--- config.mk ---
export PLATFORM = asap7
export DESIGN_NAME = regfile_multiport_flat
export DESIGN_NICKNAME = d
export VERILOG_FILES = /design/src/rtl/regfile_multiport_if.sv /design/src/rtl/regfile_multiport.sv /design/src/flat_wrapper.sv
export SDC_FILE = /design/constraint.sdc
export NUM_CORES = 2
export LEC_CHECK = 0
export BUFFER_PORTS_ARGS = -buffer_cell BUFx2_ASAP7_75t_R
export CAP_MARGIN = 15
export CORE_MARGIN = 1
export CORE_UTILIZATION = 51
export CORNER = BC
export CTS_CLUSTER_SIZE = 25
export DETAILED_ROUTE_END_ITERATION = 6
export HOLD_SLACK_MARGIN = 12.0
export PLACE_DENSITY = 0.81
export SKIP_LAST_GASP = 1
export SLEW_MARGIN = 20
export SYNTH_ARGS = -nofsm -noshare
export SYNTH_HDL_FRONTEND = slang
export SYNTH_SLANG_ARGS = --single-unit
export TNS_END_PERCENT = 100
--- constraint.sdc ---
# times in ps, capacitances in fF
create_clock -name clock_i -period 380 [get_ports clock_i]
set_clock_uncertainty 20 [all_clocks]
set_input_delay 38 -clock clock_i [delete_from_list [all_inputs] [get_ports clock_i]]
set_output_delay 38 -clock clock_i [all_outputs]
set_load 5 [all_outputs]
--- src/rtl/regfile_multiport_if.sv ---
// regfile_multiport_if: decode/writeback bus of the multiport register file.
//   master : drives write port, read addresses, pending mark and clear request
//   slave  : returns read data, per-port pending bits and clear_busy
interface regfile_multiport_if #(
    parameter int DATA_WIDTH = 32,
    parameter int ADDR_WIDTH = 5,
    parameter int NUM_READ   = 2
);
    logic                           ctrl_writeEnable;
    logic [ADDR_WIDTH-1:0]          ctrl_writeReg;
    logic [DATA_WIDTH-1:0]          data_writeReg;
    logic [NUM_READ*ADDR_WIDTH-1:0] ctrl_readReg;
    logic [NUM_READ*DATA_WIDTH-1:0] data_readReg;
    logic [NUM_READ-1:0]            pending_read;
    logic                           ctrl_markPending;
    logic [ADDR_WIDTH-1:0]          ctrl_pendingReg;
    logic                           ctrl_clear;
    logic                           clear_busy;

    modport master (
        output ctrl_writeEnable, ctrl_writeReg, data_writeReg, ctrl_readReg,
               ctrl_markPending, ctrl_pendingReg, ctrl_clear,
        input  data_readReg, pending_read, clear_busy
    );

    modport slave (
        input  ctrl_writeEnable, ctrl_writeReg, data_writeReg, ctrl_readReg,
               ctrl_markPending, ctrl_pendingReg, ctrl_clear,
        output data_readReg, pending_read, clear_busy
    );
endinterface

--- src/rtl/regfile_multiport.sv ---
// regfile_multiport: register file with NUM_READ combinational read ports, one write
// port, optional zero register and write-to-read bypass, per-register pending bits
// and a sequenced bulk clear.
//   clock_i      : clock, all state updates on the rising edge
//   ctrl_reset_i : synchronous active-high reset
//   bus (slave)  : write port, read ports, pending mark/query, clear request/busy
module regfile_multiport #(
    parameter int DATA_WIDTH = 32,
    parameter int ADDR_WIDTH = 5,
    parameter int NUM_READ   = 2,
    parameter bit ZERO_REG   = 1'b1,
    parameter bit BYPASS     = 1'b1
) (
    input logic                clock_i,
    input logic                ctrl_reset_i,
    regfile_multiport_if.slave bus
);
    localparam int DEPTH = 2 ** ADDR_WIDTH;

    typedef enum logic {IDLE, CLEAR} state_t;

    state_t                state_q;
    logic [ADDR_WIDTH-1:0] idx_q;
    logic [DATA_WIDTH-1:0] mem_q [DEPTH];
    logic [DATA_WIDTH-1:0] mem_d [DEPTH];
    logic [DEPTH-1:0]      pend_q;
    logic [DEPTH-1:0]      pend_d;
    logic                  wr_ok;
    logic                  mark_ok;

    assign wr_ok   = bus.ctrl_writeEnable && state_q == IDLE && !(ZERO_REG && bus.ctrl_writeReg == '0);
    assign mark_ok = bus.ctrl_markPending && state_q == IDLE && !(ZERO_REG && bus.ctrl_pendingReg == '0);

    assign bus.clear_busy = state_q == CLEAR;

    // Mark is applied after the write so a same-cycle mark wins over the clear.
    always_comb begin
        mem_d  = mem_q;
        pend_d = pend_q;
        if (state_q == CLEAR) begin
            mem_d[idx_q]  = '0;
            pend_d[idx_q] = 1'b0;
        end else begin
            if (wr_ok) begin
                mem_d[bus.ctrl_writeReg]  = bus.data_writeReg;
                pend_d[bus.ctrl_writeReg] = 1'b0;
            end
            if (mark_ok) pend_d[bus.ctrl_pendingReg] = 1'b1;
        end
    end

    // wr_ok is already low in CLEAR, so no bypass happens during a clear.
    for (genvar i = 0; i < NUM_READ; i++) begin : g_rd
        logic [ADDR_WIDTH-1:0] ra;
        logic                  hit;
        assign ra  = bus.ctrl_readReg[i*ADDR_WIDTH +: ADDR_WIDTH];
        assign hit = BYPASS && wr_ok && bus.ctrl_writeReg == ra;
        assign bus.data_readReg[i*DATA_WIDTH +: DATA_WIDTH] =
            hit ? bus.data_writeReg : (ZERO_REG && ra == '0) ? '0 : mem_q[ra];
        assign bus.pending_read[i] = hit ? 1'b0 : pend_q[ra];
    end

    always_ff @(posedge clock_i) begin
        if (ctrl_reset_i) begin
            state_q <= IDLE;
            idx_q   <= '0;
            pend_q  <= '0;
            for (int k = 0; k < DEPTH; k++) mem_q[k] <= '0;
        end else begin
            mem_q  <= mem_d;
            pend_q <= pend_d;
            if (state_q == IDLE) begin
                if (bus.ctrl_clear) begin
                    state_q <= CLEAR;
                    idx_q   <= '0;
                end
            end else if (idx_q == ADDR_WIDTH'(DEPTH - 1)) begin
                state_q <= IDLE;
            end else begin
                idx_q <= idx_q + ADDR_WIDTH'(1);
            end
        end
    end
endmodule

--- src/flat_wrapper.sv ---
// flat-port wrapper written by rule: the top's interface ports become plain ports
module regfile_multiport_flat 
#(
    parameter int DATA_WIDTH = 32,
    parameter int ADDR_WIDTH = 5,
    parameter int NUM_READ   = 2,
    parameter bit ZERO_REG   = 1'b1,
    parameter bit BYPASS     = 1'b1
)
  (clock_i, ctrl_reset_i, bus_ctrl_writeEnable, bus_ctrl_writeReg, bus_data_writeReg, bus_ctrl_readReg, bus_ctrl_markPending, bus_ctrl_pendingReg, bus_ctrl_clear, bus_data_readReg, bus_pending_read, bus_clear_busy);
  regfile_multiport_if #(.DATA_WIDTH(DATA_WIDTH), .ADDR_WIDTH(ADDR_WIDTH), .NUM_READ(NUM_READ)) bus_i ();
  input logic clock_i;
  input logic ctrl_reset_i;
  input wire logic [$bits(bus_i.ctrl_writeEnable)-1:0] bus_ctrl_writeEnable;
  input wire logic [$bits(bus_i.ctrl_writeReg)-1:0] bus_ctrl_writeReg;
  input wire logic [$bits(bus_i.data_writeReg)-1:0] bus_data_writeReg;
  input wire logic [$bits(bus_i.ctrl_readReg)-1:0] bus_ctrl_readReg;
  input wire logic [$bits(bus_i.ctrl_markPending)-1:0] bus_ctrl_markPending;
  input wire logic [$bits(bus_i.ctrl_pendingReg)-1:0] bus_ctrl_pendingReg;
  input wire logic [$bits(bus_i.ctrl_clear)-1:0] bus_ctrl_clear;
  output wire logic [$bits(bus_i.data_readReg)-1:0] bus_data_readReg;
  output wire logic [$bits(bus_i.pending_read)-1:0] bus_pending_read;
  output wire logic [$bits(bus_i.clear_busy)-1:0] bus_clear_busy;
  assign bus_i.ctrl_writeEnable = bus_ctrl_writeEnable;
  assign bus_i.ctrl_writeReg = bus_ctrl_writeReg;
  assign bus_i.data_writeReg = bus_data_writeReg;
  assign bus_i.ctrl_readReg = bus_ctrl_readReg;
  assign bus_i.ctrl_markPending = bus_ctrl_markPending;
  assign bus_i.ctrl_pendingReg = bus_ctrl_pendingReg;
  assign bus_i.ctrl_clear = bus_ctrl_clear;
  assign bus_data_readReg = bus_i.data_readReg;
  assign bus_pending_read = bus_i.pending_read;
  assign bus_clear_busy = bus_i.clear_busy;
  regfile_multiport #(.DATA_WIDTH(DATA_WIDTH), .ADDR_WIDTH(ADDR_WIDTH), .NUM_READ(NUM_READ), .ZERO_REG(ZERO_REG), .BYPASS(BYPASS)) u_core (.clock_i(clock_i), .ctrl_reset_i(ctrl_reset_i), .bus(bus_i));
endmodule
==> reports/metrics.json <==
{
  "status": {
    "run_status": "finished with violations",
    "failing_checks": "setup timing"
  },
  "floorplanning": {
    "initial_core_util": 0.513,
    "die_width_um": 46.0,
    "std_cell_rows": 162,
    "core_area_sq_um": 1920,
    "chipHeight_um": 46.0,
    "ioPinCount": 124,
    "design.die.area_sq_um": 2120
  },
  "critical_path": {
    "critical_path.cell_chain": "BUFx8 > BUFx6f > BUFx24 > OA211x2 > OR4x1 > OA22x2 > AO33x2 > BUFx2",
    "crit_type": "in2out",
    "max_stage_delay_ps": 49,
    "critPathTopFamily": "compound AO/OA/AOI/OAI gates",
    "critPathRequiredTime_ps": 322,
    "critPathCaptureType": "output port",
    "worst_setup_path_start_kind": "input port",
    "cp_slowest_cell": "OA211x2",
    "cp.arrival_ps": 342,
    "critPathMaxFanout": 68,
    "timing.critical_path.buf_inv": 4
  },
  "clock_tree": {
    "clock_tree.root_cell": "BUFx16f",
    "clk_pin_slew_worst_paths_ps": 14,
    "number_of_levels_in_the_clock_h_tree": 2,
    "clockBufferDepth": 3,
    "cts_made_buffers": 55,
    "clock-sinks": 1062,
    "clk_latency_ps": 76,
    "cts_tree": "done",
    "post_cts.repair.setup_buffers": 0
  },
  "timing": {
    "timing.final.crit_share": 1.05,
    "timing.final.setup_violations": 12,
    "hold_viol": 0,
    "timing.final.ws_setup_ps": -19.9,
    "tightest_slew_ps": 297,
    "finalMaxSlewViolations": 0,
    "fin_setup_tns_ps": -109,
    "max_slew_margin": 0.0717,
    "setup_repair_after_global_routing_missed_its_margin": "no",
    "max_clock_freq_ghz": 2.50,
    "period_needed_ps": 400
  },
  "layout": {
    "areaGrowthSynthToFinish_pct": 3.05,
    "antennaDiodeCount": 0,
    "filler_cell_count": 9177,
    "final_net_count": 8271,
    "layout-drive-gt1-share": 0.368,
    "final_instance_count_excl_fillers": 8666
  },
  "drt": {
    "remaining_drc_errors": 0,
    "postRouteWirelength_mm": 32.0,
    "wl_per_cell_um": 3.69,
    "detail_route.iter0.violations": 2414,
    "ant_nets": 0,
    "dr.pass1.iters": 6,
    "num_vias": 81700,
    "post_drt_via_cell_ratio": 9.43
  },
  "synth": {
    "syn-num-nets": 8497,
    "mappedNetlistArea_sq_um": 987,
    "synth-main-ff-cell": "DFFHQNx1",
    "synth_cell_types": 36,
    "synth_sequential_area_ratio": 0.314,
    "synth_cells": 8440,
    "yosysWarnings": 1,
    "synth-seq-cells": 1062,
    "syn-mean-instance-area_sq_um": 0.117,
    "ys_async_sr_fraction": 0
  },
  "global_routing": {
    "grt_first_pass_wirelength_mm": 44.4,
    "gr-usage-all-layers": 0.173,
    "grt_pass1_vias": 70100,
    "grt_start_max_net_pins": 86,
    "grt_overflow_total": 0
  },
  "run": {
    "max_cap_violations": 0
  },
  "placement": {
    "globalplace.congestion": 0.633,
    "placed_cells": 8424,
    "post-dp-hpwl_mm": 19.4,
    "port_buffers": 123
  },
  "power": {
    "leakagePower_nw": 745,
    "ir_worst_vdd_v": 0.00717,
    "pwr_density_cell_nw_per_um2": 9790
  },
  "worst_hold_path": {
    "hp-class": "reg2reg"
  }
}
[power by group]
part	leakage, nW	internal (mW)	switching [mW]	total [mW]
Clock	31.6	2.37	1.63	4.00
Combinational	538	0.676	1.02	1.69
Sequential	175	4.24	0.0229	4.27
[per-layer routing]
layer	global-route usage	up-vias	wire, um
M1	-	27900	-
M5	0.0503	124	1550
M7	0.00397	-	86
M3	0.334	9228	14400
M6	0.00323	22	155
M4	0.0818	1097	7040
M2	0.380	43300	8680
[sequential cells by signal, summed over array words and instances, names as in the netlist]
register and flops:
u_core.mem_q 1024, u_core.bus.clear_busy 1, u_core.pend_q 32, u_core.idx_q 5
[path summary, 6_finish.rpt]
| check | from | end | slack, ps | depth (start not counted) |
|---|---|---|---|---|
| max | bus_ctrl_readReg[0] | bus_data_readReg[25] | -20 | 8 |
| min | u_core.mem_q[1001]$_SDFFE_PP0P_ | u_core.mem_q[1001]$_SDFFE_PP0P_ | 18 | 1 |
| max reg2reg | u_core.bus.clear_busy$_SDFF_PP0_ | u_core.pend_q[27]$_SDFF_PP0_ | 57 | 8 |
| min reg2reg | u_core.mem_q[1001]$_SDFFE_PP0P_ | u_core.mem_q[1001]$_SDFFE_PP0P_ | 18 | 1 |
[cell usage after synthesis (37+ instances only)]
cell type	count	area, sq um
AND3x1	37	3.24
OA211x2	762	88.9
AO21x1	519	45.4
AND2x2	380	33.2
INVx1	445	19.5
OA21x2	969	98.9
NAND2x1	1688	148
DFFHQNx1	1062	310
OAI21x1	42	4.90
NOR2x1	1074	94.0
BUFx4f	47	5.48
AO33x2	64	9.33
OR3x1	150	13.1
OA22x2	64	9.33
OR4x1	125	12.8
AO222x2	64	11.2
BUFx2	714	52.1
BUFx3	82	7.17
[repair_timing]
item / 4_1_cts / 5_1_grt
pin swaps: 0 / 6
endpoints found under the hold margin: 545 / 0
gates cloned: 1 / 0
hold buffers: 138 / 0
resized for setup: 1 / 0
setup endpoints to repair: 31 / 5
[cells by family after synthesis]
kind of cell | share of synthesized area
compound gates | 0.282
xor+xnor | 0.00211
buf+inv | 0.0903
flops | 0.314
simple gates | 0.312
[metrics by stage]
step / setup slack (ps) / utilization / hold slack (ps) / cell area, sq um / power [mW]
final: -19.9 / 0.529 / 17.6 / 1020 / 9.96
after detailed placement: 23.2 / 0.507 / 16.9 / 975 / 6.02
after global routing: 0.421 / 0.529 / 18.1 / 1020 / 10.0
after floorplan: 105 / - / 15.8 / 987 / 5.73
after CTS: 5.90 / 0.529 / 12.3 / 1020 / 9.88
after global placement: 19.7 / 0.507 / 17.0 / 975 / 6.02
[cell type report]
class | instances | area [sq um] | area share
Timing Repair Buffer | 589 | 55.5 | 0.0546
Tap cell | 406 | 11.8 | 0.0116
Inverter | 451 | 19.9 | 0.0195
Sequential cell | 1062 | 310 | 0.304
Multi-Input combinational cell | 6055 | 589 | 0.579
Clock buffer | 84 | 29.7 | 0.0292
Clock inverter | 19 | 2.06 | 0.00202
[cells in the final DEF, fill, tap and decap left out, types with 10 or more instances in the layout]
cell type,netlist,routed
NAND2x1,1688,1688
NOR2x1,1074,1072
DFFHQNx1,1062,1061
OA21x2,969,970
OA211x2,762,762
AO21x1,519,519
INVx1,445,444
AND2x2,380,380
BUFx2,714,262
BUFx3,82,222
OR3x1,150,150
OR4x1,125,125
BUFx6f,28,104
AO222x2,64,64
AO33x2,64,64
OA22x2,64,64
BUFx24,0,62
OAI21x1,42,42
AND3x1,37,37
AOI211x1,31,31
OAI22x1,24,24
INVx3,0,17
OR2x2,15,15
AND4x1,14,14
XNOR2x2,12,12
BUFx4f,47,10
Power figures use the tool's default switching activity.
